### config.mk
export PLATFORM = ihp-sg13g2
export DESIGN_NAME = mult_div_unit
export DESIGN_NICKNAME = d
export VERILOG_FILES = /design/src/rtl/mult_div_unit.sv
export SDC_FILE = /design/constraint.sdc
export NUM_CORES = 1
export LEC_CHECK = 0
export BUFFER_PORTS_ARGS = -buffer_cell sg13g2_buf_2
export CAP_MARGIN = 40
export CORE_UTILIZATION = 50
export DETAILED_ROUTE_END_ITERATION = 6
export PLACE_DENSITY_LB_ADDON = 0.12
export SYNTH_ARGS = -nofsm -noshare
export SYNTH_HDL_FRONTEND = slang
export SYNTH_SLANG_ARGS = --single-unit
### constraint.sdc
create_clock -name clock -period 6.5 [get_ports clock]
set_clock_uncertainty 0.2 [all_clocks]
set_input_delay 0.325 -clock clock [delete_from_list [all_inputs] [get_ports clock]]
set_output_delay 0.325 -clock clock [all_outputs]
set_load 0.01 [all_outputs]
### src/rtl/mult_div_unit.sv
// Iterative HI/LO multiply/divide unit: shift-add multiply and restoring divide
// on operand magnitudes, with sign fix-up and MTHI/MTLO access to HI/LO.
module mult_div_unit #(
    parameter int WIDTH      = 32,
    parameter int ITERATIONS = 32
) (
    input  logic             clock,
    input  logic             reset,
    input  logic             start,
    input  logic [1:0]       op,
    input  logic [WIDTH-1:0] operand_rs,
    input  logic [WIDTH-1:0] operand_rt,
    input  logic             write_hi,
    input  logic             write_lo,
    input  logic [WIDTH-1:0] write_data,
    output logic             busy,
    output logic             done,
    output logic [WIDTH-1:0] hi,
    output logic [WIDTH-1:0] lo
);

    localparam int CNT_W = (ITERATIONS > 1) ? $clog2(ITERATIONS) : 1;

    if (ITERATIONS != WIDTH) begin : g_bad_iterations
        $error("mult_div_unit: ITERATIONS must equal WIDTH");
    end

    typedef enum logic [1:0] {IDLE, PREP, ITER, FIXUP} state_t;

    state_t               state, state_next;
    logic [1:0]           op_q;
    logic [WIDTH-1:0]     rs_q, rt_q;
    logic                 div_zero_q;
    logic                 neg_main_q;   // product / quotient must be negated
    logic                 neg_rem_q;    // remainder takes the dividend's sign
    logic [WIDTH-1:0]     mag_op;       // |multiplicand| or |divisor|
    logic [2*WIDTH-1:0]   acc, acc_step;
    logic [CNT_W-1:0]     count;
    logic [WIDTH:0]       sum, trial;

    wire is_div    = op_q[1];
    wire is_signed = ~op_q[0];

    function automatic logic [WIDTH-1:0] magnitude(input logic [WIDTH-1:0] x, input logic sgn);
        return (sgn && x[WIDTH-1]) ? -x : x;
    endfunction

    always_ff @(posedge clock or posedge reset) begin
        if (reset) state <= IDLE;
        else       state <= state_next;
    end

    // NOTE: combinational blocks assign every output a default first so no latch is inferred.
    always_comb begin
        state_next = state;
        case (state)
            IDLE:    if (start) state_next = PREP;
            PREP:    state_next = ITER;
            ITER:    if (count == CNT_W'(ITERATIONS - 1)) state_next = FIXUP;
            FIXUP:   state_next = IDLE;
            default: state_next = IDLE;
        endcase
    end

    // Multiply keeps the multiplier in the low half and shifts the running sum in from the top;
    // divide keeps {partial remainder, quotient} and shifts left one bit per step.
    always_comb begin
        sum   = {1'b0, acc[2*WIDTH-1:WIDTH]} + (acc[0] ? {1'b0, mag_op} : '0);
        trial = acc[2*WIDTH-1:WIDTH-1] - {1'b0, mag_op};
        if (is_div) begin
            acc_step = trial[WIDTH] ? {acc[2*WIDTH-2:0], 1'b0}
                                    : {trial[WIDTH-1:0], acc[WIDTH-2:0], 1'b1};
        end else begin
            acc_step = {sum, acc[WIDTH-1:1]};
        end
    end

    // NOTE: sequential state uses non-blocking assignments so every flop samples pre-edge values.
    always_ff @(posedge clock or posedge reset) begin
        if (reset) begin
            busy       <= 1'b0;
            done       <= 1'b0;
            hi         <= '0;
            lo         <= '0;
            op_q       <= '0;
            rs_q       <= '0;
            rt_q       <= '0;
            div_zero_q <= 1'b0;
            neg_main_q <= 1'b0;
            neg_rem_q  <= 1'b0;
            mag_op     <= '0;
            acc        <= '0;
            count      <= '0;
        end else begin
            done <= 1'b0;
            case (state)
                IDLE: begin
                    if (write_hi) hi <= write_data;
                    if (write_lo) lo <= write_data;
                    if (start) begin
                        op_q       <= op;
                        rs_q       <= operand_rs;
                        rt_q       <= operand_rt;
                        div_zero_q <= op[1] && (operand_rt == '0);
                        busy       <= 1'b1;
                    end
                end
                PREP: begin
                    mag_op     <= is_div ? magnitude(rt_q, is_signed) : magnitude(rs_q, is_signed);
                    acc        <= {{WIDTH{1'b0}},
                                   is_div ? magnitude(rs_q, is_signed) : magnitude(rt_q, is_signed)};
                    neg_main_q <= is_signed && (rs_q[WIDTH-1] ^ rt_q[WIDTH-1]);
                    neg_rem_q  <= is_signed && rs_q[WIDTH-1];
                    count      <= '0;
                end
                ITER: begin
                    acc   <= acc_step;
                    count <= count + 1'b1;
                end
                FIXUP: begin
                    if (div_zero_q) begin
                        hi <= rs_q;
                        lo <= '1;
                    end else if (is_div) begin
                        hi <= neg_rem_q  ? -acc[2*WIDTH-1:WIDTH] : acc[2*WIDTH-1:WIDTH];
                        lo <= neg_main_q ? -acc[WIDTH-1:0]       : acc[WIDTH-1:0];
                    end else begin
                        {hi, lo} <= neg_main_q ? -acc : acc;
                    end
                    busy <= 1'b0;
                    done <= 1'b1;
                end
                default: ;
            endcase
        end
    end

endmodule

Word-level counts from Yosys, hierarchy flattened
Cells that the tools add are included.
Word-level totals
  flip-flop bits (word level): 238
  bits of input ports: 103
  logic and storage cells: 71
Cells by class
  add/sub/neg operators: 8
  equality and inequality tests: 8
  muxes and demuxes: 26
  bitwise logic cells: 2
  reductions and logical operators: 13
Operators by type and width (count)
  $mux W32: 13
  $mux W64: 3
  $neg A32 Y32: 4
  $pmux W32 S2: 2
  $pmux W64 S2: 1
  $neg A64 Y64: 1
  $add A32 B32 Y33: 1
  $sub A33 B32 Y33: 1
  $logic_not A32 Y1: 1
  $pmux W5 S2: 1
  $reduce_and A2 Y1: 5
  $ne A2 B2 Y1 const B: 4
  $pmux W2 S4: 1
  $add A5 B1 Y5 const B: 1
  $eq A5 B5 Y1 const B: 1
  $eq A2 B2 Y1 const B: 2
  $logic_and A1 B1 Y1: 4
  $mux W2: 2
  $reduce_bool A2 Y1: 2
  $eq A2 B1 Y1 const B: 1
  $logic_not A2 Y1: 1
  $mux W1: 2
  $pmux W1 S2: 1
  $not A1 Y1: 1
  $xor A1 B1 Y1: 1

Depth between registers and ports, before layout
Gate-level depths: netlist of run 1.
  depth after elaboration: 5
  mapped depth: 24

Worst setup path before layout of run 1
No wires, ideal clock.
  path kind: register to register
  start point: register acc[2]
  end point: register hi[31]
  setup time: 139 ps
  data arrival time: 2554 ps
  path slack: 3606 ps
  stages on the path, launching flop included: 23
  path buffers: 8
  path through: dfrbpq_1 buf_8 or3_1 buf_2 nor4_2 nand4_1 buf_2 nor4_2 nand3b_1 or3_1 buf_4 or3_1 or2_1 buf_2 or3_1 buf_4 o21ai_1 buf_4 o21ai_1 buf_4 nand2b_1 xnor2_1 a221oi_1
Between the ends
  cells in the longest elaborated chain, start to end: 5
Ends and longest elaborated chain
  from (decl): line 37  | logic [2*WIDTH-1:0] acc, acc_step;
  from (signal assigned): line 110  | acc <= {{WIDTH{1'b0}},
  from (signal assigned): line 117  | acc <= acc_step;
  $neg A64 Y64: line 128  | {hi, lo} <= neg_main_q ? -acc : acc;
  $mux W64: line 128
  $mux W32: line 124  | end else if (is_div) begin
  $mux W32: line 121  | if (div_zero_q) begin
  $pmux W32 S2: line 96  | case (state)
  to (signal assigned): line 122  | hi <= rs_q;
  to (signal assigned): line 125  | hi <= neg_rem_q ? -acc[2*WIDTH-1:WIDTH] : acc[2*WIDTH-1:WIDTH];
  to (signal assigned): line 128
  to (decl): line 18  | output logic [WIDTH-1:0] hi,
Every way passes these cells.
A chain may end at the register's enable or synchronous reset.

Final worst setup path of run 1
  start point: register acc[0]
  end point: register acc[61]
Between the ends
  cells in the longest elaborated chain, start to end: 4
Ends and longest elaborated chain
  $mux W32: line 68  | sum = {1'b0, acc[2*WIDTH-1:WIDTH]} + (acc[0] ? {1'b0, mag_op} : '0);
  $add A32 B32 Y33: line 68
  $mux W64: line 70  | if (is_div) begin
  $pmux W64 S2: line 96
Every way passes these cells.

==> results of run 1 <==
==> cell families after synthesis <==
family	share of synthesized area, %
simple gates	19.6
flops	34.8
mux	6.06
compound gates	19.7
buf+inv	9.29
xor+xnor	10.5
==> synth_stat cells, drive strengths merged <==
cell,n,area (µm²)
and3,6,76.2
dfrbpq,238,11700
nand4,17,185
a21oi,175,1590
xor2,84,1220
nor4,20,272
nor2,159,1160
nor3,77,720
buf,329,2570
and4,5,72.6
or4,9,131
nand2,230,1670
xnor2,158,2290
mux2,112,2030
and2,47,426
or3,11,140
inv,100,544
nand3,43,390
o21ai,232,2100
a22oi,79,857
or2,20,181
nand3b,12,152
a221oi,95,1380
nand2b,46,428
a21o,54,686
nor2b,63,575
==> area by class of cell <==
| class | count | area share, % |
|---|---|---|
| repair buffers | 482 | 11.8 |
| inverters | 100 | 1.47 |
| clock inverters | 1 | 0.0196 |
| multi-input cells | 1754 | 50.7 |
| clock buffers | 41 | 4.50 |
| flip-flops and latches | 238 | 31.5 |
==> worst paths after layout <==
| kind | from | slack (ns) | to | cells after the start |
|---|---|---|---|---|
| max in group asynchronous | reset | 4.39 | acc[40] | 7 |
| worst min-delay path | operand_rt[6] | 0.04 | rt_q[6] | 2 |
| worst min register to register | mag_op[8] | 0.09 | mag_op[8] | 2 |
| min in group asynchronous | reset | 0.19 | count[3] | 2 |
| worst max-delay path | acc[0] | 2.78 | acc[61] | 20 |
| worst max register to register | acc[0] | 2.78 | acc[61] | 20 |
==> critical path, cell delays in order (launching register included) <==
cell and delay (ns):
dfrbpq_1 0.18, buf_1 0.22, buf_1 0.20, buf_1 0.16, buf_1 0.18, and2_1 0.14, xnor2_1 0.11, or3_1 0.12
or4_1 0.15, nand4_1 0.23, nand3_1 0.10, nand4_1 0.25, o21ai_1 0.26, a21oi_1 0.29, a221oi_1 0.20, or4_1 0.13
o21ai_1 0.08, o21ai_1 0.13, nor2_1 0.07, xor2_1 0.11, o21ai_1 0.09
==> metrics by stage <==
| step | util, % | worst slack (ns) |
|---|---|---|
| after detailed placement | 51.7 | 2.85 |
| after global placement | 51.7 | 2.99 |
| final | 55.8 | 2.78 |
| after global routing | 55.8 | 2.45 |
| after CTS | 55.8 | 2.86 |
| after floorplan | - | 1.74 |
==> state kept, by name, summed over array words and instances, names as in the netlist <==
| signal | flops |
|---|---|
| hi | 32 |
| state | 2 |
| lo | 32 |
| busy | 1 |
| div_zero_q | 1 |
| done | 1 |
| rt_q | 32 |
| neg_main_q | 1 |
| neg_rem_q | 1 |
| mag_op | 32 |
| op_q | 2 |
| rs_q | 32 |
| acc | 64 |
| count | 5 |
==> power by group through the flow <==
stage          logic, mW  registers (mW)  clock network (mW)
2_1_floorplan       3.59            3.16                   0
3_3_place_gp        4.39            3.57                   0
3_5_place_dp        4.45            3.58                   0
4_1_cts             4.49            3.57                1.28
5_1_grt             4.99            3.65                1.33
6_report            4.55            3.57                1.28
==> what timing repair did <==
action,CTS,global route
resized for setup,0,0
hold buffers,64,0
hold endpoints to repair,64,0
==> per-layer routing <==
metal,GRT usage [%],part of all wire [%],routed length (µm),vias to the layer above
Metal1,-,-,-,8809
Metal2,31.0,47,41700,8556
Metal3,22.1,46,40900,750
Metal4,0.763,6.2,5460,21
Metal5,0.0522,0.30,267,-
==> impl_results.md, run 1 <==
- Pleak: 2050 nW
- Fin. Hold Viols: 0
- Initial antenna violation count: 0
- Commonest non-fill, non-tap cell in the layout: buf_1
- Worst Path Required: 6.47 ns
- CTS buffer count: 39
- DP Wirelength: 71,600 µm
- Layout filler cell count: 3,725
- NetSw: 3.72 mW
- I/O pins: 169
- Finished Layout Cells: 2,616
- Row count: 68
- Most frequent cells in the layout: buf_1, dfrbpq_1, o21ai_1, nand2_1, a21oi_1
- PwrDens: 254 nW/µm²
- Worst-skew pair later-pin latency: 0.31 ns
- CP startpoint kind: flop
- Hold Path Class: in2reg
- CORE AREA: 66,400 µm²
- Via total after detailed routing: 18,100
- Max Freq: 0.269 GHz
- Area occupied by multi-input gates: 18,700 µm²
- Global-route wire length before repair: 131,000 µm
- Antenna cell count: 0
- Pint: 5.68 mW
- N_taps: 0
- Max clock buf depth: 3
- Die W: 294 µm
- Finished Cell Area: 37,000 µm²
- Area grow syn2layout: 10.4%
- Outcome: completed
- Largest net degree at the start of global routing: 9
- Chip height: 294 µm
- Layout cell share with drive strength beyond 1: 8.56%
- Final Critical Period: 3.72 ns
- Gate Count Post-Synth: 2,421
- Logic pwr share: 48.4%
- GRT overflow: 0
- Cell Area, Placed: 34,300 µm²
- DRT antenna net count: 0
- Syn Area/Cell: 13.8 µm²
- Final GP Congestion: 0.563
- Final wirelength: 88,400 µm
- Sequential cell area: 11,700 µm²
- PortBufs: 168
- Residual DRC: 0
- Fin. max-slew vios: 0
- Clock sink count: 238
- Max FO, Critical Path: 8
- Vias per cell: 6.93
- Fin Hold WS: 0.0355 ns
- CTS tree: built
- Sequential share of power: 38.0%
- Tot Pwr: 9.40 mW
- Max cap viols: 0
- Sw frac: 39.6%
- TNS Setup: 0 ns
- Die area: 86,400 µm²
- DRT Pass-1 Iters: 5
- Worst-margin pin slew: 0.598 ns
- Placed cell count: 2,510
- Critical Path AT: 3.69 ns
- CP endpoint kind: flop
- CTS clk-pin slew, worst paths: 0.03 ns
- Synth unique cells: 35
- Root Buffer: buf_8
- Max-fanout violation count: 0
- Unrepaired setup endpoints after global routing: false
- Endpoints failing setup: 0
- H-Tree Depth: 3
- Yosys warning total: 1
- Post-layout net count: 2,718
- Clock Power Share: 13.6%
- Yosys reg bits: 238
- Final period util: 57.2%
- WS Path Type: reg2reg
- Post-CTS setup buffer count: 0
- Post-synthesis sequential area ratio: 34.8%
- Initial core utilization: 50.5%
- WL/cell: 33.8 µm
- Iter 0 DRT Violations: 1,467
- Worst IR Drop VDD: 4730 µV
- Syn nets: 2,524
- Synthesized area: 33,500 µm²
- Total global-route track usage: 13.3%
- Rel. slew slack: 76.2%
- Vias in the first global route: 17,600
No activity file was read; power rests on OpenSTA's default activity.
==> run 2: changes to the inputs <==
==> constraint.sdc (replaced) <==
create_clock -name clock -period 3.32 [get_ports clock]
set_clock_uncertainty 0.2 [all_clocks]
set_input_delay 0.166 -clock clock [delete_from_list [all_inputs] [get_ports clock]]
set_output_delay 0.166 -clock clock [all_outputs]
set_load 0.01 [all_outputs]
==> impl_results.md, run 2 (synthesized netlist as in run 1, its figures left out) <==
- Outcome: completed
- Layout cell share with drive strength beyond 1: 9.08%
- Critical Path AT: 3.23 ns
- Total global-route track usage: 13.3%
- CP endpoint: acc[62]
- Antenna cell count: 0
- CTS tree: built
- Reg with most FFs: acc
- GRT overflow: 0
- Final WS setup: 0.0626 ns
- Vias per cell: 6.78
- Worst IR Drop VDD: 16,300 µV
- Max clock buf depth: 3
- Largest register FFs: 64
- Commonest non-fill, non-tap cell in the layout: buf_1
- Initial antenna violation count: 0
- Final Critical Period: 3.26 ns
- Place WS: 0.120 ns
- Pleak: 2010 nW
- CORE AREA: 66,400 µm²
- Max Freq: 0.307 GHz
- DRT Pass-1 Iters: 5
- N_taps: 0
- Die area: 86,400 µm²
- CP most frequent cell: o21ai_1
- Setup crit start: acc[48]
- Clock sink count: 238
- Hold Path Class: in2reg
- Residual DRC: 0
- DP Wirelength: 72,600 µm
- I/O pins: 169
- Initial core utilization: 50.5%
- CP startpoint kind: flop
- Area occupied by multi-input gates: 18,800 µm²
- R2R setup slack: 0.06 ns
- PortBufs: 168
- Iter 0 DRT Violations: 1,548
- Worst-margin pin slew: 0.513 ns
- Finished Layout Cells: 2,688
- Fin Hold WS: 0.0488 ns
- Hold depth: 5
- Critical R2R Capture: acc[62]
- Layout filler cell count: 3,644
- Max-fanout violation count: 0
- Die W: 294 µm
- WS Path Type: reg2reg
- CP endpoint kind: flop
- Chip height: 294 µm
- Crit-path cells: buf_1 -> a22oi_1 -> nor4_1 -> nor4_1 -> nand4_1 -> nand3_1 -> nand4_1 -> o21ai_1 -> a21oi_2 -> o21ai_1 -> a21oi_1 -> a21o_1 -> a221oi_1 -> nor2_1 -> xnor2_1 -> o21ai_1
- Area grow syn2layout: 13.0%
- R2r startpoint: acc[48]
- Fin. max-slew vios: 0
- Placed cell count: 2,540
- H-Tree Depth: 3
- Unrepaired setup endpoints after global routing: true
- Via total after detailed routing: 18,200
- Worst path max stage delay: 0.40 ns
- Tot Pwr: 18.5 mW
- Slowest-stage cell, CP: nand4_1
- Final period util: 98.1%
- CTS clk-pin slew, worst paths: 0.03 ns
- PwrDens: 488 nW/µm²
- Global-route wire length before repair: 131,000 µm
- Largest net degree at the start of global routing: 9
- Sequential cell area: 11,700 µm²
- Endpoints failing setup: 0
- Worst-skew pair later-pin latency: 0.31 ns
- Worst Path Required: 3.29 ns
- Max FO, Critical Path: 8
- Vias in the first global route: 17,600
- CTS buffer count: 39
- Post-layout net count: 2,790
- DRT antenna net count: 0
- Most frequent cells in the layout: buf_1, dfrbpq_1, o21ai_1, nand2_1, buf_2
- Max cap viols: 0
- Final GP Congestion: 0.557
- Fin. Hold Viols: 0
- Row count: 68
- WL/cell: 33.3 µm
- Rel. slew slack: 79.6%
- Root Buffer: buf_8
- Cells on worst reg2reg path: 16
- Final wirelength: 89,500 µm
## run 2: routing by layer
| layer | wire length (µm) | vias to the layer above | GRT usage [%] |
|---|---|---|---|
| Metal2 | 42900 | 8577 | 31.2 |
| Metal1 | - | 8935 | - |
| Metal5 | 138 | - | 0 |
| Metal4 | 5010 | 16 | 0.579 |
| Metal3 | 41500 | 687 | 22.1 |
## run 2: how the worst min path moves through the flow
stage	startpoint	to	slack (ns)
3_3_place_gp	lo[6]	lo[6]	0.08
3_5_place_dp	lo[26]	lo[26]	0.09
2_1_floorplan	neg_rem_q	neg_rem_q	0.07
4_1_cts	write_data[15]	hi[15]	0.01
6_report	write_data[15]	hi[15]	0.05
5_1_grt	write_data[15]	hi[15]	0.02
## run 2: area by class of cell
cell class                      instances  area share [%]
Clock inverter                          1          0.0192
Timing Repair Buffer                  554            13.8
Clock buffer                           41            4.39
Inverter                              100            1.44
Multi-Input combinational cell       1754            49.5
Sequential cell                       238            30.8
## run 2: critical path, delay by kind of cell (launching register included)
| family | cells | cell delay, ns |
|---|---|---|
| xor gates and xnor gates | 1 | 0.10 |
| DFF | 1 | 0.22 |
| buffers and inverters | 1 | 0.17 |
| and+or+nand+nor | 6 | 1.25 |
| AOI/OAI and AO/OA | 8 | 1.19 |
## run 2: timing repair
| item | 4_1_cts | 5_1_grt |
|---|---|---|
| resized for setup | 0 | 7 |
| hold endpoints to repair | 109 | 0 |
| setup endpoints to repair | 0 | 23 |
| hold buffers | 93 | 0 |
| setup buffers | 0 | 13 |
## run 2: report_power, final
group | internal (mW) | switching [mW]
combinational | 3.88 | 5.02
sequential | 5.79 | 1.31
clock | 1.60 | 0.895
## run 2: through the flow
stage	utilization [%]	setup TNS [ns]	cell area [µm²]
after global routing	57.0	-0.485	37900
after detailed placement	52.1	0	34600
final	57.0	0	37900
after CTS	56.9	0	37700
after floorplan	-	0	33500
after global placement	52.1	0	34600
==> run 3: changes to the inputs <==
--- a/config.mk
+++ b/config.mk
@@ -7,7 +7,7 @@
 export LEC_CHECK = 0
 export BUFFER_PORTS_ARGS = -buffer_cell sg13g2_buf_2
 export CAP_MARGIN = 40
-export CORE_UTILIZATION = 50
+export CORE_UTILIZATION = 40
 export DETAILED_ROUTE_END_ITERATION = 6
 export PLACE_DENSITY_LB_ADDON = 0.12
 export SYNTH_ARGS = -nofsm -noshare
==> impl_results.md, run 3 (synthesized netlist as in run 1, its figures left out) <==
- Outcome: completed
- Tot Pwr: 19.0 mW
- Iter 0 DRT Violations: 1,294
- Initial antenna violation count: 0
- N_taps: 0
- Vias per cell: 6.75
- Critical Path AT: 3.01 ns
- DP Wirelength: 78,500 µm
- Max clock buf depth: 3
- DRT antenna net count: 0
- Die W: 324 µm
- Fin. Hold Viols: 0
- Final period util: 92.2%
- Total global-route track usage: 11.6%
- PortBufs: 168
- PwrDens: 499 nW/µm²
- Post-layout net count: 2,789
- Final GP Congestion: 0.531
- Max Freq: 0.327 GHz
- Max FO, Critical Path: 7
- Root Buffer: buf_16
- Max cap viols: 0
- Rel. slew slack: 78.3%
- DRT Metal2 WL: 46,600 µm
- CORE AREA: 83,000 µm²
- Fin. max-slew vios: 0
- Final wirelength: 95,700 µm
- Placed cell count: 2,550
- I/O pins: 169
- H-Tree Depth: 3
- WL/cell: 35.6 µm
- Commonest non-fill, non-tap cell in the layout: buf_1
- Worst IR Drop VDD: 13,800 µV
- Largest net degree at the start of global routing: 9
- Reg with most FFs: acc
- CTS tree: built
- Fin Hold WS: 0.0558 ns
- GRT overflow: 0
- Pleak: 3030 nW
- Unrepaired setup endpoints after global routing: false
- Die area: 105,000 µm²
- WL Metal3: 44,900 µm
- Clock sink count: 238
- Worst-skew pair later-pin latency: 0.27 ns
- Chip height: 324 µm
- CTS clk-pin slew, worst paths: 0.02 ns
- Cell Area, Placed: 34,700 µm²
- Worst-margin pin slew: 0.544 ns
- Min-Delay Startpoint: write_hi
- Endpoints failing setup: 0
- TNS Setup: 0 ns
- DRT Pass-1 Iters: 5
- WS Path Type: reg2reg
- Metal4 WL: 4060 µm
- Area grow syn2layout: 13.6%
- Via total after detailed routing: 18,100
- Place WS: 0.137 ns
- Most frequent cells in the layout: buf_1, dfrbpq_1, o21ai_1, nand2_1, buf_2
- Antenna cell count: 0
- Finished Cell Area: 38,100 µm²
- Finished Layout Cells: 2,687
- Vias in the first global route: 17,900
- CTS buffer count: 39
- Layout filler cell count: 5,004
- Final Critical Period: 3.06 ns
- Initial core utilization: 40.4%
- Setup crit start: rt_q[0]
- Final core utilization: 45.9%
- Largest register FFs: 64
- Global-route wire length before repair: 139,000 µm
- Hold Path Class: in2reg
- Layout cell share with drive strength beyond 1: 9.23%
- Max-fanout violation count: 0
- CP startpoint kind: flop
- Worst Path Required: 3.27 ns
- Final WS setup: 0.258 ns
- Row count: 76
- Residual DRC: 0
- R2r startpoint: rt_q[0]
- CP endpoint kind: flop
==> run 3: cell type report <==
class                      count  area, µm²  area share, %
timing repair buffer         553       5240           13.8
inverter                     100        546           1.43
multi-input combinational   1754      18800           49.3
clock inverter                 1       7.26         0.0191
clock buffer                  41       1860           4.89
sequential                   238      11700           30.6
==> run 3: worst paths after layout <==
path	to	cells after the start	slack, ns
min reg2reg	lo[12]	2	0.09
min in group asynchronous	acc[21]	3	0.38
max reg2reg	acc[31]	16	0.26
max	acc[31]	16	0.26
max in group asynchronous	hi[5]	6	1.62
min	hi[14]	4	0.06
==> run 3: per-layer routing <==
| layer | track usage (%) | part of all wire, % |
|---|---|---|
| Metal2 | 27.5 | 49 |
| Metal3 | 19.3 | 47 |
| Metal4 | 0.394 | 4.2 |
| Metal5 | 0 | 0.098 |
==> run 3: power breakdown <==
group          internal, mW  total (mW)  switching [mW]
Clock                  1.80        2.76           0.961
Combinational          3.92        9.13            5.21
Sequential             5.79        7.09            1.31
==> run 3: repair_timing <==
item,in CTS,in global routing
hold endpoints to repair,105,0
setup buffers,0,4
setup endpoints to repair,0,28
gates resized for setup,0,6
hold buffers,91,0
==> run 3: worst max-delay path: stages, from the launching register on <==
cell      delay (ns)
dfrbpq_1        0.25
nor4_2          0.23
and4_1          0.23
nand2b_2        0.10
nor4_2          0.14
nand2b_2        0.10
or4_1           0.21
nor3_1          0.14
nor2b_1         0.25
nand3b_1        0.15
or2_1           0.17
or4_1           0.22
or4_1           0.19
o21ai_1         0.10
and2_1          0.12
a22oi_1         0.10
nand2_1         0.07
